File: src/rtl/rf_port_master_if.sv
// rf_port_master_if: command and response handshake bundle between a sequencer and rf_port_master
interface rf_port_master_if #(
  parameter int ADDR_W = 5,
  parameter int DATA_W = 32
);
  logic              cmd_valid;
  logic              cmd_ready;
  logic              cmd_write;
  logic [ADDR_W-1:0] cmd_a;
  logic [ADDR_W-1:0] cmd_b;
  logic [DATA_W-1:0] cmd_wd;
  logic              rsp_valid;
  logic              rsp_ready;
  logic [DATA_W-1:0] rsp_rd1;
  logic [DATA_W-1:0] rsp_rd2;
  modport master (
    output cmd_valid, cmd_write, cmd_a, cmd_b, cmd_wd, rsp_ready,
    input  cmd_ready, rsp_valid, rsp_rd1, rsp_rd2
  );
  modport slave (
    input  cmd_valid, cmd_write, cmd_a, cmd_b, cmd_wd, rsp_ready,
    output cmd_ready, rsp_valid, rsp_rd1, rsp_rd2
  );
endinterface

File: src/rtl/rf_port_master.sv
// rf_port_master: FIFO-buffered in-order initiator for a 2R/1W register file.
// Define RF_PORT_BYPASS_EN to let a command skip the empty FIFO straight into the issue stage.
module rf_port_master #(
  parameter int ADDR_W = 5,
  parameter int DATA_W = 32,
  parameter int DEPTH  = 4
) (
  input  logic              clk,
  input  logic              rst_n,
  rf_port_master_if.slave   bus,
  output logic              rf_we3_o,
  output logic [ADDR_W-1:0] rf_a1_o,
  output logic [ADDR_W-1:0] rf_a2_o,
  output logic [ADDR_W-1:0] rf_a3_o,
  output logic [DATA_W-1:0] rf_wd3_o,
  input  logic [DATA_W-1:0] rf_rd1_i,
  input  logic [DATA_W-1:0] rf_rd2_i,
  output logic              busy_o
);
  localparam int PW = $clog2(DEPTH);
  typedef struct packed {
    logic              wr;
    logic [ADDR_W-1:0] a;
    logic [ADDR_W-1:0] b;
    logic [DATA_W-1:0] wd;
  } cmd_t;
  typedef enum logic [1:0] {ISS_IDLE, ISS_WRITE, ISS_READ} iss_e;
  cmd_t              mem_q [DEPTH];
  logic [PW:0]       wp_q, wp_d, rp_q, rp_d;
  iss_e              st_q, st_d;
  logic [ADDR_W-1:0] a1_q, a1_d, a2_q, a2_d, a3_q, a3_d;
  logic [DATA_W-1:0] wd3_q, wd3_d, rd1_q, rd1_d, rd2_q, rd2_d;
  logic              rsp_valid_q, rsp_valid_d;
  cmd_t              inc, head, ld_cmd;
  logic              empty, full, acc, iss_ret, ld_ok, pop, byp, push, ld, capture;
  assign inc   = {bus.cmd_write, bus.cmd_a, bus.cmd_b, bus.cmd_wd};
  assign head  = mem_q[rp_q[PW-1:0]];
  assign empty = wp_q == rp_q;
  // extra pointer bit distinguishes full from empty when indices match
  assign full  = (wp_q ^ rp_q) == {1'b1, {PW{1'b0}}};
  assign acc   = bus.cmd_valid & ~full;
  // a write always retires; a read retires only when the response slot frees
  assign iss_ret = (st_q == ISS_WRITE) | ((st_q == ISS_READ) & (~rsp_valid_q | bus.rsp_ready));
  assign ld_ok   = (st_q == ISS_IDLE) | iss_ret;
  assign pop     = ld_ok & ~empty;
`ifdef RF_PORT_BYPASS_EN
  assign byp     = ld_ok & empty & acc;
`else
  assign byp     = 1'b0;
`endif
  assign push    = acc & ~byp;
  assign ld      = pop | byp;
  assign ld_cmd  = pop ? head : inc;
  assign capture = (st_q == ISS_READ) & iss_ret;
  always_comb begin
    st_d        = ld ? (ld_cmd.wr ? ISS_WRITE : ISS_READ) : (iss_ret ? ISS_IDLE : st_q);
    a1_d        = (ld & ~ld_cmd.wr) ? ld_cmd.a : a1_q;
    a2_d        = (ld & ~ld_cmd.wr) ? ld_cmd.b : a2_q;
    a3_d        = (ld & ld_cmd.wr) ? ld_cmd.a : a3_q;
    wd3_d       = (ld & ld_cmd.wr) ? ld_cmd.wd : wd3_q;
    rsp_valid_d = capture | (rsp_valid_q & ~bus.rsp_ready);
    rd1_d       = capture ? rf_rd1_i : rd1_q;
    rd2_d       = capture ? rf_rd2_i : rd2_q;
    wp_d        = wp_q + (PW+1)'(push);
    rp_d        = rp_q + (PW+1)'(pop);
  end
  always_ff @(posedge clk or negedge rst_n) begin
    if (!rst_n) begin
      st_q        <= ISS_IDLE;
      wp_q        <= '0;
      rp_q        <= '0;
      a1_q        <= '0;
      a2_q        <= '0;
      a3_q        <= '0;
      wd3_q       <= '0;
      rsp_valid_q <= 1'b0;
      rd1_q       <= '0;
      rd2_q       <= '0;
    end else begin
      st_q        <= st_d;
      wp_q        <= wp_d;
      rp_q        <= rp_d;
      a1_q        <= a1_d;
      a2_q        <= a2_d;
      a3_q        <= a3_d;
      wd3_q       <= wd3_d;
      rsp_valid_q <= rsp_valid_d;
      rd1_q       <= rd1_d;
      rd2_q       <= rd2_d;
    end
  end
  always_ff @(posedge clk) begin
    if (push) mem_q[wp_q[PW-1:0]] <= inc;
  end
  assign bus.cmd_ready = ~full;
  assign bus.rsp_valid = rsp_valid_q;
  assign bus.rsp_rd1   = rd1_q;
  assign bus.rsp_rd2   = rd2_q;
  assign rf_we3_o      = st_q == ISS_WRITE;
  assign rf_a1_o       = a1_q;
  assign rf_a2_o       = a2_q;
  assign rf_a3_o       = a3_q;
  assign rf_wd3_o      = wd3_q;
  assign busy_o        = ~empty | (st_q != ISS_IDLE) | rsp_valid_q;
endmodule
File: src/flat_wrapper.sv
// flat-port wrapper written by rule: the top's interface ports become plain ports
module rf_port_master_flat 
#(
  parameter int ADDR_W = 5,
  parameter int DATA_W = 32,
  parameter int DEPTH  = 4
)
  (clk, rst_n, rf_we3_o, rf_a1_o, rf_a2_o, rf_a3_o, rf_wd3_o, rf_rd1_i, rf_rd2_i, busy_o, bus_cmd_valid, bus_cmd_write, bus_cmd_a, bus_cmd_b, bus_cmd_wd, bus_rsp_ready, bus_cmd_ready, bus_rsp_valid, bus_rsp_rd1, bus_rsp_rd2);
  rf_port_master_if #(.ADDR_W(ADDR_W), .DATA_W(DATA_W)) bus_i ();
  input  logic clk;
  input  logic rst_n;
  output logic rf_we3_o;
  output logic [ADDR_W-1:0] rf_a1_o;
  output logic [ADDR_W-1:0] rf_a2_o;
  output logic [ADDR_W-1:0] rf_a3_o;
  output logic [DATA_W-1:0] rf_wd3_o;
  input  logic [DATA_W-1:0] rf_rd1_i;
  input  logic [DATA_W-1:0] rf_rd2_i;
  output logic busy_o;
  input wire logic [$bits(bus_i.cmd_valid)-1:0] bus_cmd_valid;
  input wire logic [$bits(bus_i.cmd_write)-1:0] bus_cmd_write;
  input wire logic [$bits(bus_i.cmd_a)-1:0] bus_cmd_a;
  input wire logic [$bits(bus_i.cmd_b)-1:0] bus_cmd_b;
  input wire logic [$bits(bus_i.cmd_wd)-1:0] bus_cmd_wd;
  input wire logic [$bits(bus_i.rsp_ready)-1:0] bus_rsp_ready;
  output wire logic [$bits(bus_i.cmd_ready)-1:0] bus_cmd_ready;
  output wire logic [$bits(bus_i.rsp_valid)-1:0] bus_rsp_valid;
  output wire logic [$bits(bus_i.rsp_rd1)-1:0] bus_rsp_rd1;
  output wire logic [$bits(bus_i.rsp_rd2)-1:0] bus_rsp_rd2;
  assign bus_i.cmd_valid = bus_cmd_valid;
  assign bus_i.cmd_write = bus_cmd_write;
  assign bus_i.cmd_a = bus_cmd_a;
  assign bus_i.cmd_b = bus_cmd_b;
  assign bus_i.cmd_wd = bus_cmd_wd;
  assign bus_i.rsp_ready = bus_rsp_ready;
  assign bus_cmd_ready = bus_i.cmd_ready;
  assign bus_rsp_valid = bus_i.rsp_valid;
  assign bus_rsp_rd1 = bus_i.rsp_rd1;
  assign bus_rsp_rd2 = bus_i.rsp_rd2;
  rf_port_master #(.ADDR_W(ADDR_W), .DATA_W(DATA_W), .DEPTH(DEPTH)) u_core (.clk(clk), .rst_n(rst_n), .bus(bus_i), .rf_we3_o(rf_we3_o), .rf_a1_o(rf_a1_o), .rf_a2_o(rf_a2_o), .rf_a3_o(rf_a3_o), .rf_wd3_o(rf_wd3_o), .rf_rd1_i(rf_rd1_i), .rf_rd2_i(rf_rd2_i), .busy_o(busy_o));
endmodule
File: config.mk
export PLATFORM = asap7
export DESIGN_NAME = rf_port_master_flat
export DESIGN_NICKNAME = d
export VERILOG_FILES = /design/src/rtl/rf_port_master_if.sv /design/src/rtl/rf_port_master.sv /design/src/flat_wrapper.sv
export SDC_FILE = /design/constraint.sdc
export NUM_CORES = 1
export LEC_CHECK = 0
export ABC_AREA = 1
export BUFFER_PORTS_ARGS = -buffer_cell BUFx2_ASAP7_75t_R
export CAP_MARGIN = 20
export CORE_MARGIN = 1.5
export CORE_UTILIZATION = 59
export CORNER = BC
export DETAILED_ROUTE_END_ITERATION = 8
export GPL_TIMING_DRIVEN = 0
export PLACE_DENSITY = 0.83
export SLEW_MARGIN = 20
export SYNTH_ARGS = -nofsm -noshare
export SYNTH_HDL_FRONTEND = slang
export SYNTH_SLANG_ARGS = --single-unit
File: constraint.sdc
# times in ps, capacitances in fF
create_clock -name clk -period 260 [get_ports clk]
set_clock_uncertainty 5 [all_clocks]
set_input_delay 39 -clock clk [delete_from_list [all_inputs] [get_ports clk]]
set_output_delay 39 -clock clk [all_outputs]
set_load 2 [all_outputs]
Word-level counts from Yosys, hierarchy flattened
Memories as Yosys holds them, arrays and structs flattened.
Index checks and enable logic that the tools add are counted.
{"block": "word_totals", "regBits": 120, "latch_bits": 0, "ram_bits": 172, "rom_bits": 0, "in_bits": 111, "word_cells": 45, "mem_count": 1}
{"memory": "u_core.mem_q", "depth": 4, "width": 43, "rd": 1, "rd_ports_with_merged_regs": 0, "write_ports": 1, "line": "rf_port_master.sv:28", "text": "cmd_t mem_q [DEPTH];"}
{"block": "classes", "addsub": 2, "multipliers": 0, "n_div": 0, "n_lt_le_gt_ge": 0, "eq_ne": 4, "n_shift": 0, "mux": 6, "n_bitwise": 19, "reduce_logical": 3}
{"operator": "43-bit 2-to-1 mux", "count": 1}
{"operator": "1-bit AND", "count": 7}
{"operator": "3-bit by 1-bit adder with 3-bit output", "count": 2}
{"operator": "2-bit 2-to-1 mux", "count": 3}
{"operator": "1-bit OR", "count": 6}
{"operator": "1-bit NOT", "count": 5}
{"operator": "2-bit nonzero test", "count": 2}
{"operator": "3-bit equality test", "count": 1}
{"operator": "3-bit equality test, second input constant", "count": 1}
{"operator": "3-bit XOR", "count": 1}
{"operator": "2-bit by 1-bit equality test with 1-bit output, second input constant", "count": 1}
{"operator": "2-bit equality test, second input constant", "count": 1}
{"operator": "2-bit logical NOT", "count": 1}
{"operator": "1-bit 2-to-1 mux", "count": 2}

Depth between registers and ports, before layout
Gate-level depths: netlist of run 1.
{"block": "depth", "word_depth": 9, "depth_mapped": 9, "mapped_depth_nobuf": 7}

Worst setup path after synthesis of run 1
Ideal clock, no wire load.
{"block": "synth_timing", "kind": "register to register", "startpoint": "register u_core.wp_q[1]", "endpoint": "register u_core.wd3_q[0] (netlist: u_core.rf_wd3_o[0])", "t_arrival_ps": 209.9, "slack_ps": 30.3, "path_stages_with_launch": 10, "n_path_buf": 2, "period_less_slack_ps": 229.7, "cell_sequence": "DFFASRHQNx1 > BUFx6f > XNOR2x2 > NAND2x1 > OAI21x1 > NOR2x2 > INVx2 > BUFx4f > NOR2x1 > NOR2x1"}
{"block": "synth_between", "elab_chain_len": 5}
{"item": "start: declaration", "line": "rf_port_master.sv:29", "text": "logic [PW:0] wp_q, wp_d, rp_q, rp_d;"}
{"item": "start signal: assignment", "line": "rf_port_master.sv:81", "text": "wp_q <= wp_d;"}
{"item": "3-bit equality test *", "line": "rf_port_master.sv:38", "text": "assign empty = wp_q == rp_q;"}
{"item": "1-bit NOT *", "line": "rf_port_master.sv:45", "text": "assign pop = ld_ok & ~empty;"}
{"item": "1-bit AND *", "line": "rf_port_master.sv:45"}
{"item": "43-bit 2-to-1 mux", "line": "rf_port_master.sv:53", "text": "assign ld_cmd = pop ? head : inc;"}
{"item": "1-bit AND", "line": "rf_port_master.sv:60", "text": "wd3_d = (ld & ld_cmd.wr) ? ld_cmd.wd : wd3_q;"}
{"item": "end signal: assignment", "line": "rf_port_master.sv:86", "text": "wd3_q <= wd3_d;"}
{"item": "end: declaration", "line": "rf_port_master.sv:32", "text": "logic [DATA_W-1:0] wd3_q, wd3_d, rd1_q, rd1_d, rd2_q, rd2_d;"}
Every way passes the cells marked *; elsewhere a longest branch is shown, timed or not.
A chain may end at the register's enable or synchronous reset.

Final worst setup path of run 1
{"block": "layout_timing", "startpoint": "register u_core.wp_q[1]", "endpoint": "output port busy_o"}
{"block": "layout_between", "elab_chain_len": 4}
{"item": "3-bit equality test", "line": "rf_port_master.sv:38"}
{"item": "1-bit NOT", "line": "rf_port_master.sv:104", "text": "assign busy_o = ~empty | (st_q != ISS_IDLE) | rsp_valid_q;"}
{"item": "1-bit OR (2 in series)", "line": "rf_port_master.sv:104"}
{"item": "end: declaration", "line": "flat_wrapper.sv:19", "text": "output logic busy_o;"}
No other way between the ends.

==> results of run 1 <==
[placed cells by master, fill, tap and decap left out, types with 2 or more instances in the layout]
| cell type | netlist | routed |
|---|---|---|
| BUFx4 | 3 | 9 |
| AND2x2 | 6 | 6 |
| NOR2x2 | 2 | 3 |
| OAI22x1 | 6 | 6 |
| TIEHIx1 | 1 | 120 |
| BUFx3 | 12 | 22 |
| BUFx8 | 0 | 36 |
| XNOR2x2 | 2 | 2 |
| AO21x1 | 317 | 317 |
| AOI21x1 | 7 | 7 |
| NAND2x2 | 1 | 2 |
| NOR2x1 | 196 | 195 |
| BUFx4f | 3 | 9 |
| DFFHQNx1 | 172 | 172 |
| INVx1 | 251 | 253 |
| OAI21x1 | 191 | 191 |
| NAND3x1 | 88 | 88 |
| BUFx2 | 93 | 616 |
| DFFASRHQNx1 | 120 | 120 |
| BUFx6f | 4 | 5 |
| BUFx16f | 0 | 2 |
| NAND2x1 | 132 | 131 |
| XOR2x2 | 9 | 9 |
[power breakdown]
| part | internal [mW] | switching (mW) | leakage (nW) |
|---|---|---|---|
| combinational | 2.87 | 4.08 | 89.3 |
| sequential | 3.21 | 0.520 | 41.0 |
| clock | 0.860 | 0.641 | 7.73 |
[flip-flops by register name, summed over array words and instances, names as in the netlist]
| name | cells |
|---|---|
| u_core.mem_q | 172 |
| u_core.bus.rsp_rd1 | 32 |
| u_core.bus.rsp_rd2 | 32 |
| u_core.rf_wd3_o | 32 |
| u_core.rf_a1_o | 5 |
| u_core.rf_a2_o | 5 |
| u_core.rf_a3_o | 5 |
| u_core.rp_q | 3 |
| u_core.wp_q | 3 |
| u_core.st_q | 2 |
| u_core.bus.rsp_valid | 1 |
[what timing repair did]
item / 4_1_cts / 5_1_grt
setup buffers: 3 / 7
hold buffers: 289 / 0
hold endpoints to repair: 265 / 0
pin swaps: 1 / 4
gates resized for setup: 0 / 5
endpoints found under the setup margin: 7 / 32
[final cells by class]
cell class	count	share of cell area, %
plain buffers	115	3.377
clock buffers	60	3.307
clock inverters	4	0.1882
inverters	252	4.070
multi-input cells	959	35.98
flip-flops and latches	292	35.27
well taps	138	1.484
tie cells	120	1.936
repair buffers	526	14.39
[worst reg2reg max path: cells and delay by family (launching register included)]
| kind | cells | stage delay [ps] |
|---|---|---|
| flip-flops | 1 | 55 |
| buffers and inverters | 4 | 93 |
| AND/OR/NAND/NOR | 4 | 62 |
| AO/OA/AOI/OAI | 1 | 21 |
[stage by stage]
stage	setup slack, ps	util, %
floorplan	30.27	-
global placement	0.7292	67.65
detailed placement	-1.098	67.83
CTS	1.313	76.56
global route	-5.360	76.79
finish	0.06309	76.79
[per-layer routing]
metal  vias to the layer above  GRT usage (%)  part of all wire, %
M4                         237          3.447                   12
M5                           8          3.873                  4.5
M3                        1513          31.17                   52
M1                        6377              -                    -
M2                        9281          29.82                   31
M6                           2        0.01278                0.034
M7                           -        0.08155                0.068
[kinds of logic (layout without fill, tap and decap cells)]
| group | Yosys count | in the layout | synth area share [%] |
|---|---|---|---|
| AO/OA/AOI/OAI | 521 | 521 | 24.25 |
| XOR/XNOR | 11 | 11 | 0.8274 |
| buffers and inverters | 367 | 957 | 9.429 |
| flip-flops | 292 | 292 | 44.85 |
| other | 1 | 120 | 0.02051 |
| AND/OR/NAND/NOR | 427 | 427 | 20.62 |
[worst max-delay path by stage]
stage,from,end,slack (ps),cells after the start
2_1_floorplan,u_core.wp_q[1],u_core.rf_wd3_o[0],30,9
3_3_place_gp,u_core.wp_q[1],u_core.rf_wd3_o[4],0.7,9
3_5_place_dp,u_core.wp_q[1],u_core.rf_wd3_o[4],-1,9
4_1_cts,u_core.wp_q[1],busy_o,1,5
5_1_grt,u_core.wp_q[0],busy_o,-5,5
6_report,u_core.wp_q[1],busy_o,0.06,5
==> impl_metrics.ini, run 1 <==
[outcome]
status = finished clean

[floorplan]
ios = 226
start_util_pct = 60.39
row_count = 69
die_w_microns = 22.01
core_area_sq_um = 353.1
die_h_microns = 22.01
die_area_sq_um = 484.4

[hold_path]
hold_start = bus_cmd_wd[30]
hp-class = input pin to flip-flop
hold_end = u_core.mem_q[3][30]
hold_depth = 5

[critical_path]
path_class = flip-flop to primary output
r2r-end = u_core.rf_wd3_o[4]
cp_data_required_time_ps = 216
critical_path_arrival_ps = 216
crit_buf_inv = 2
rrSetupSlack_ps = 7
path_max_fanout = 3
reg2reg_from = u_core.rp_q[0]
path_delay_family = flip-flops
r2r_cells = 9
slowest_stage = DFFASRHQNx1
cp_slowest_stage_delay_ps = 47
path_cells = BUFx6f, XNOR2x2, NAND2x2, OR5x1, BUFx3
end_kind = primary output
startpoint_type = flip-flop

[synthesis]
ys_ff_latch = 292
yosys.area.top_type = DFFHQNx1
synthFlopType = DFFHQNx1
synth_seq_area_share_pct = 44.85
ys_warn_count = 1
synth_top_cells_by_count = 317 x AO21x1, 251 x INVx1, 196 x NOR2x1
synth.distinct_cells = 24
syn_inst = 1619
netlist.area_leader.share_pct = 23.52
yosysMostFrequentCell = AO21x1
yosys-top-cells-area = DFFHQNx1 24%, DFFASRHQNx1 21%, AO21x1 13%
synth-async-reset-ratio_pct = 41.10
syn_avg_cell_area_sq_um = 0.1317
synth.cell_area_sq_um = 213.2

[clock_network]
cts_tree = done
clockBufferDepth = 3
cts-buffers-inserted = 35
cts_htree_levels = 2
clk_pin_slew_ps = 14
cts_root_buffer = BUFx4
clock-sinks = 292
insertion_delay_ps = 73

[detailed_routing]
wl_m4_microns = 716
wl_per_cell_microns = 2.373
drtPass1Iterations = 4
vias = 17420
drt-initial-drc-count = 302
m2_length_microns = 1829
wl_m3_microns = 3036
ant_nets = 0
via_per_inst = 7.063
drc = 0
wl_microns = 5853

[pwr]
total_power_mw = 12.17
p_per_area_nw_per_um2 = 44890
leakage_nw = 138.0
irDropWorstVdd_mv = 18.92

[timing]
slew_violations = 0
hold_viol_final = 0
fmax_mhz = 3847
fin_crit_sh_pct = 99.98
slew_headroom_pct = 64.28
hold_slack_ps = 5.932
fin_setup_tns_ps = 0
rsz0062_at_grt = yes
setup_violations = 0
fin_crit_ps = 259.9
worst-slew-pin-transition_ps = 114.3

[final_layout]
drive_gt1_share_pct = 31.19
fin_area_sq_um = 271.2
n_antenna_cell = 0
nets = 2412
fillers = 1591
stdcell_count = 2466
multi_input_area_sq_um = 97.55
area_delta_synth_final_pct = 27.17
seqCellArea_sq_um = 95.64

[placement]
dp_cells = 2103
gp_congestion = 0.5695
dp_hpwl_microns = 3772
portBuffers = 225
placedInstanceArea_sq_um = 239.5

[global_routing]
track_usage_pct = 14.11
grt_first_pass_wirelength_microns = 8808
grt_max_degree = 52
grt_pass1_vias = 16180
gr-total-overflow = 0

[job]
cap_violations = 0
Note: power is estimated with default switching activity, not from simulation.
==> run 2, diff against run 1 <==
--- a/config.mk
+++ b/config.mk
@@ -12,7 +12,9 @@
 export CORE_UTILIZATION = 59
 export CORNER = BC
+export CTS_CLUSTER_DIAMETER = 5
 export DETAILED_ROUTE_END_ITERATION = 8
 export GPL_TIMING_DRIVEN = 0
 export PLACE_DENSITY = 0.83
+export REMOVE_ABC_BUFFERS = 1
 export SLEW_MARGIN = 20
 export SYNTH_ARGS = -nofsm -noshare
--- a/constraint.sdc
+++ b/constraint.sdc
@@ -4,3 +4,3 @@
 set_input_delay 39 -clock clk [delete_from_list [all_inputs] [get_ports clk]]
 set_output_delay 39 -clock clk [all_outputs]
-set_load 2 [all_outputs]
+set_load 5 [all_outputs]
==> run 2 against run 1 <==
- total power rose by 6.2%
- flip-flop and latch count did not move
- die area did not move
- highest routed layer is now M6
- largest cell class unchanged
- first-iteration DRC count fell by 3.0%
- the flow now finishes with violations (setup timing)
- critical path depth rose by 4
- largest power group unchanged
- utilization rose by 1.7 points
- clock power barely moved
- setup slack got worse by 8.9 ps
- fmax fell by 3.3%
- cell area rose by 2.2%
- sequential share of layout area fell by 0.76 points
==> impl_metrics.ini, run 2 (synthesis results as in run 1) <==
[outcome]
status = finished with violations
violations = setup timing

[detailed_routing]
drt-initial-drc-count = 293
drtPass1Iterations = 4
drc = 0
ant_nets = 0
via_per_inst = 6.975
vias = 16960
wl_microns = 5312
wl_per_cell_microns = 2.184

[final_layout]
drive_gt1_share_pct = 30.73
fillers = 1528
mostFrequentLayoutCells = 524 x BUFx2, 316 x AO21x1, 248 x INVx1
area_delta_synth_final_pct = 29.98
largest_reg_flops = 172
n_antenna_cell = 0
fin_area_sq_um = 277.2
utilization_pct = 78.49
final_common_cell = BUFx2
nets = 2377
multi_input_area_sq_um = 98.53
seqCellArea_sq_um = 95.64

[critical_path]
cp_data_required_time_ps = 311
end_kind = flip-flop
path_max_fanout = 48
critical_path_arrival_ps = 320
r2r_cells = 9
startpoint_type = flip-flop
path_class = flip-flop to flip-flop

[timing]
fin_crit_sh_pct = 103.4
slew_violations = 0
worst_slack_ps = -8.799
worst-slew-pin-transition_ps = 139.3
fin_crit_ps = 268.8
fmax_mhz = 3720
slew_headroom_pct = 56.46
hold_viol_final = 0
setup_violations = 32
rsz0062_at_grt = yes

[global_routing]
grtUsagem2_pct = 30.78
gr-total-overflow = 0
top_usage_layer = M2
track_usage_pct = 13.03
grt_max_degree = 63
grtUsagem3_pct = 27.05
grt_first_pass_wirelength_microns = 8307
grt_pass1_vias = 15880
grtUsagem4_pct = 3.447

[floorplan]
start_util_pct = 60.39
die_area_sq_um = 484.4
die_h_microns = 22.01
ios = 226
row_count = 69
core_area_sq_um = 353.1
die_w_microns = 22.01

[hold_path]
hold_depth = 5
hp-class = input pin to flip-flop

[pwr]
p_per_area_nw_per_um2 = 46630
total_power_mw = 12.92
irDropWorstVdd_mv = 17.48
leakage_nw = 149.2

[clock_network]
cts_root_buffer = BUFx4
clock-sinks = 292
cts_htree_levels = 2
cts_tree = done
clk_pin_slew_ps = 12
insertion_delay_ps = 72
clockBufferDepth = 3
cts-buffers-inserted = 38

[placement]
placedInstanceArea_sq_um = 240.8
portBuffers = 225
dp_hpwl_microns = 3113
gp_congestion = 0.5436

[job]
cap_violations = 0
-- run 2: where the power goes --
group	switching (mW)	internal (mW)	leakage (nW)
clock network	0.638	0.837	7.64
logic	4.49	3.25	101
registers	0.498	3.21	41.0
total	5.63	7.30	149
-- run 2: cell type report --
cell class,count,share of cell area (%)
clock buffer,61,3.151
tie,120,1.894
clock inverter,7,0.1946
timing repair inverter,1,0.04209
tap,138,1.452
timing repair buffer,599,19.03
sequential,292,34.51
multi-input combinational,962,35.55
inverter,252,4.172
-- run 2: critical path: stages, from the launching register on --
cell	delay (ps)
DFFASRHQNx1	48
BUFx12	24
CKINVDCx16	10
AO21x2	35
OAI22x1	20
NOR2x2	17
BUFx6f	18
INVx8	7
NOR2x1	15
NOR2x1	9
-- run 2: per-stage QoR --
| step | setup TNS [ps] | std cells | hold WS, ps | setup WS, ps |
|---|---|---|---|---|
| after floorplan | -157285 | 1623 | 17.10 | -836.9 |
| after global placement | -221802 | 1986 | 37.40 | -1149 |
| after detailed placement | -23616 | 2029 | 37.95 | -255.7 |
| after CTS | -2.159 | 2414 | 1.957 | -2.159 |
| after global routing | -187.2 | 2432 | 1.407 | -9.335 |
| final | -209.5 | 2432 | 5.096 | -8.799 |
-- run 2: routing by layer --
| layer | wire length, microns | part of all wire (%) | up-vias |
|---|---|---|---|
| M2 | 1828 | 34 | 9089 |
| M5 | 121 | 2.3 | 2 |
| M7 | 0 | 0 | - |
| M3 | 2594 | 49 | 1405 |
| M4 | 764 | 14 | 157 |
| M1 | - | - | 6311 |
| M6 | 2 | 0.038 | 0 |
-- run 2: path summary, 6_finish.rpt --
check                                     from                      to  slack, ps
setup / recovery                u_core.rp_q[0]     u_core.rf_wd3_o[14]         -9
hold / removal                  bus_cmd_wd[14]     u_core.mem_q[1][14]          5
setup reg to reg                u_core.rp_q[0]     u_core.rf_wd3_o[14]         -9
hold reg to reg            u_core.mem_q[3][29]     u_core.mem_q[3][29]         38
max in group asynchronous                rst_n  u_core.bus.rsp_rd1[22]        177
min in group asynchronous                rst_n   u_core.bus.rsp_rd2[7]         12
-- run 2: timing repair --
item | in CTS | in global routing
hold buffers | 286 | 0
gates cloned | 8 | 2
pin swaps | 7 | 5
endpoints found under the hold margin | 275 | 0
setup endpoints to repair | 227 | 99
gates resized for setup | 26 | 18
setup buffers | 26 | 16
==> run 3, diff against run 2 <==
Settings changed: CORE_UTILIZATION 59 to 60, CTS_BUF_LIST from default to BUFx4_ASAP7_75t_R, PLACE_DENSITY 0.83 to 0.84.
==> run 3 against run 2 <==
- the run still ends with setup timing unresolved
- fmax rose by 2.8%
- setup slack improved by 7.3 ps
- largest cell class unchanged
- highest routed layer is now M5
- clock power fell by 11%
- sequential share of layout area increased by 0.076 points
- global-route usage up 0.31 points
- register-to-register slack better by 7 ps
==> impl_metrics.ini, run 3 (synthesis results as in run 1) <==
[outcome]
status = finished with violations
violations = setup timing

[detailed_routing]
wl_microns = 5413
drc = 0
drt-initial-drc-count = 367
vias = 17050
via_per_inst = 6.934
drtPass1Iterations = 4
wl_per_cell_microns = 2.201
ant_nets = 0

[clock_network]
cts_htree_levels = 2
clockBufferDepth = 3
cts_tree = done
cts_root_buffer = BUFx4
cts-buffers-inserted = 50
insertion_delay_ps = 74
clk_pin_slew_ps = 14
clock-sinks = 292

[floorplan]
die_area_sq_um = 477.5
core_area_sq_um = 350.1
start_util_pct = 60.91
row_count = 69
ios = 226
die_h_microns = 21.85
die_w_microns = 21.85

[placement]
dp_hpwl_microns = 3079
dp_cells = 2028
gp_congestion = 0.5490
portBuffers = 225
placedInstanceArea_sq_um = 240.1

[critical_path]
critical_path_arrival_ps = 315
path_max_fanout = 100
startpoint_type = flip-flop
cp_data_required_time_ps = 313
end_kind = flip-flop
r2r_cells = 7
r2r-end = u_core.bus.rsp_rd1[13]
reg2reg_from = u_core.bus.rsp_valid
rrSetupSlack_ps = -2
path_class = flip-flop to flip-flop

[final_layout]
mostFrequentLayoutCells = 509 x BUFx2, 317 x AO21x1, 253 x INVx1
nets = 2396
fin_area_sq_um = 276.5
drive_gt1_share_pct = 31.67
stdcell_count = 2459
n_antenna_cell = 0
area_delta_synth_final_pct = 29.69
utilization_pct = 78.99
final_common_cell = BUFx2
largest_reg_flops = 172

[job]
cap_violations = 0

[pwr]
total_power_mw = 12.89
netSwitchingPower_mw = 5.708
seqPwrFrac_pct = 28.8
intPower_mw = 7.181
power_frac_clock_pct = 10.2
leakage_nw = 145.9
irDropWorstVdd_mv = 14.50
comb_power_share_pct = 61.1
switching_share_pct = 44.29
p_per_area_nw_per_um2 = 46610

[global_routing]
grt_pass1_vias = 15990
grt_max_degree = 60
top_usage_layer = M2
grtUsagem2_pct = 30.83
grt_first_pass_wirelength_microns = 8419
gr-total-overflow = 0
grtUsagem3_pct = 27.66
track_usage_pct = 13.34
grtUsagem4_pct = 4.010

[timing]
fin_crit_ps = 261.5
setup_violations = 2
fin_crit_sh_pct = 100.6
worst-slew-pin-transition_ps = 211.7
slew_violations = 0
hold_viol_final = 0
fmax_mhz = 3824
slew_headroom_pct = 33.83
worst_slack_ps = -1.530
rsz0062_at_grt = yes

[hold_path]
hp-class = input pin to asynchronous set/reset pin
## run 3: metrics by stage
stage          hold slack, ps  worst slack [ps]  setup TNS (ps)
3_5_place_dp            37.64            -278.0          -23643
6_report                3.418            -1.530          -1.768
4_1_cts                 1.561            -5.016          -63.32
2_1_floorplan           17.10            -836.9         -157285
5_1_grt                0.1971            -8.547          -12.34
3_3_place_gp            37.36             -1154         -220815
## run 3: layout make-up
type,count,area (sq um)
inverter,252,11.56
fill,1506,73.56
tap,138,4.024
tie,120,5.249
clock inverter,15,0.8456
timing repair inverter,3,0.2770
sequential,292,95.64
multi-input combinational,965,99.73
clock buffer,73,7.450
timing repair buffer,601,51.76
## run 3: how the worst max path moves through the flow
stage                    startpoint                endpoint  slack (ps)  depth (start not counted)
2_1_floorplan        u_core.wp_q[1]          u_core.wp_q[2]        -837                          3
3_3_place_gp         u_core.wp_q[1]          u_core.wp_q[2]       -1154                          3
3_5_place_dp         u_core.rp_q[0]     u_core.rf_wd3_o[12]        -278                         10
4_1_cts              u_core.rp_q[0]     u_core.rf_wd3_o[13]          -5                         12
5_1_grt              u_core.rp_q[1]                  busy_o          -9                          5
6_report       u_core.bus.rsp_valid  u_core.bus.rsp_rd1[13]          -2                          7
## run 3: power by group through the flow
stage               Clock, mW  Combinational [mW]  Sequential (mW)
CTS                      1.31                7.69             3.68
floorplan                   0                5.15             3.84
finish                   1.31                7.87             3.71
global route             1.38                8.15             3.75
global placement            0                5.72             3.87
detailed placement          0                6.83             3.78
## run 3: routing by layer
metal / share of wire [%] / routed length [microns]
M2: 33 / 1788
M3: 49 / 2637
M4: 16 / 852
M5: 2.5 / 135
M6: 0 / 0
M7: 0 / 0
## run 3: critical path, stage by stage (launching register included)
cell and delay [ps]:
DFFASRHQNx1 47, NOR2x1 16, INVx1 14, AND3x4 22
BUFx16f 20, NOR2x1 24, AO21x1 17, BUFx2 14
## run 3: repair_timing
action,4_1_cts,5_1_grt
hold buffers,287,0
setup buffers,34,13
resized for setup,36,12
pin swaps,13,8
hold endpoints to repair,272,0
endpoints found under the setup margin,226,100
gates cloned,11,2
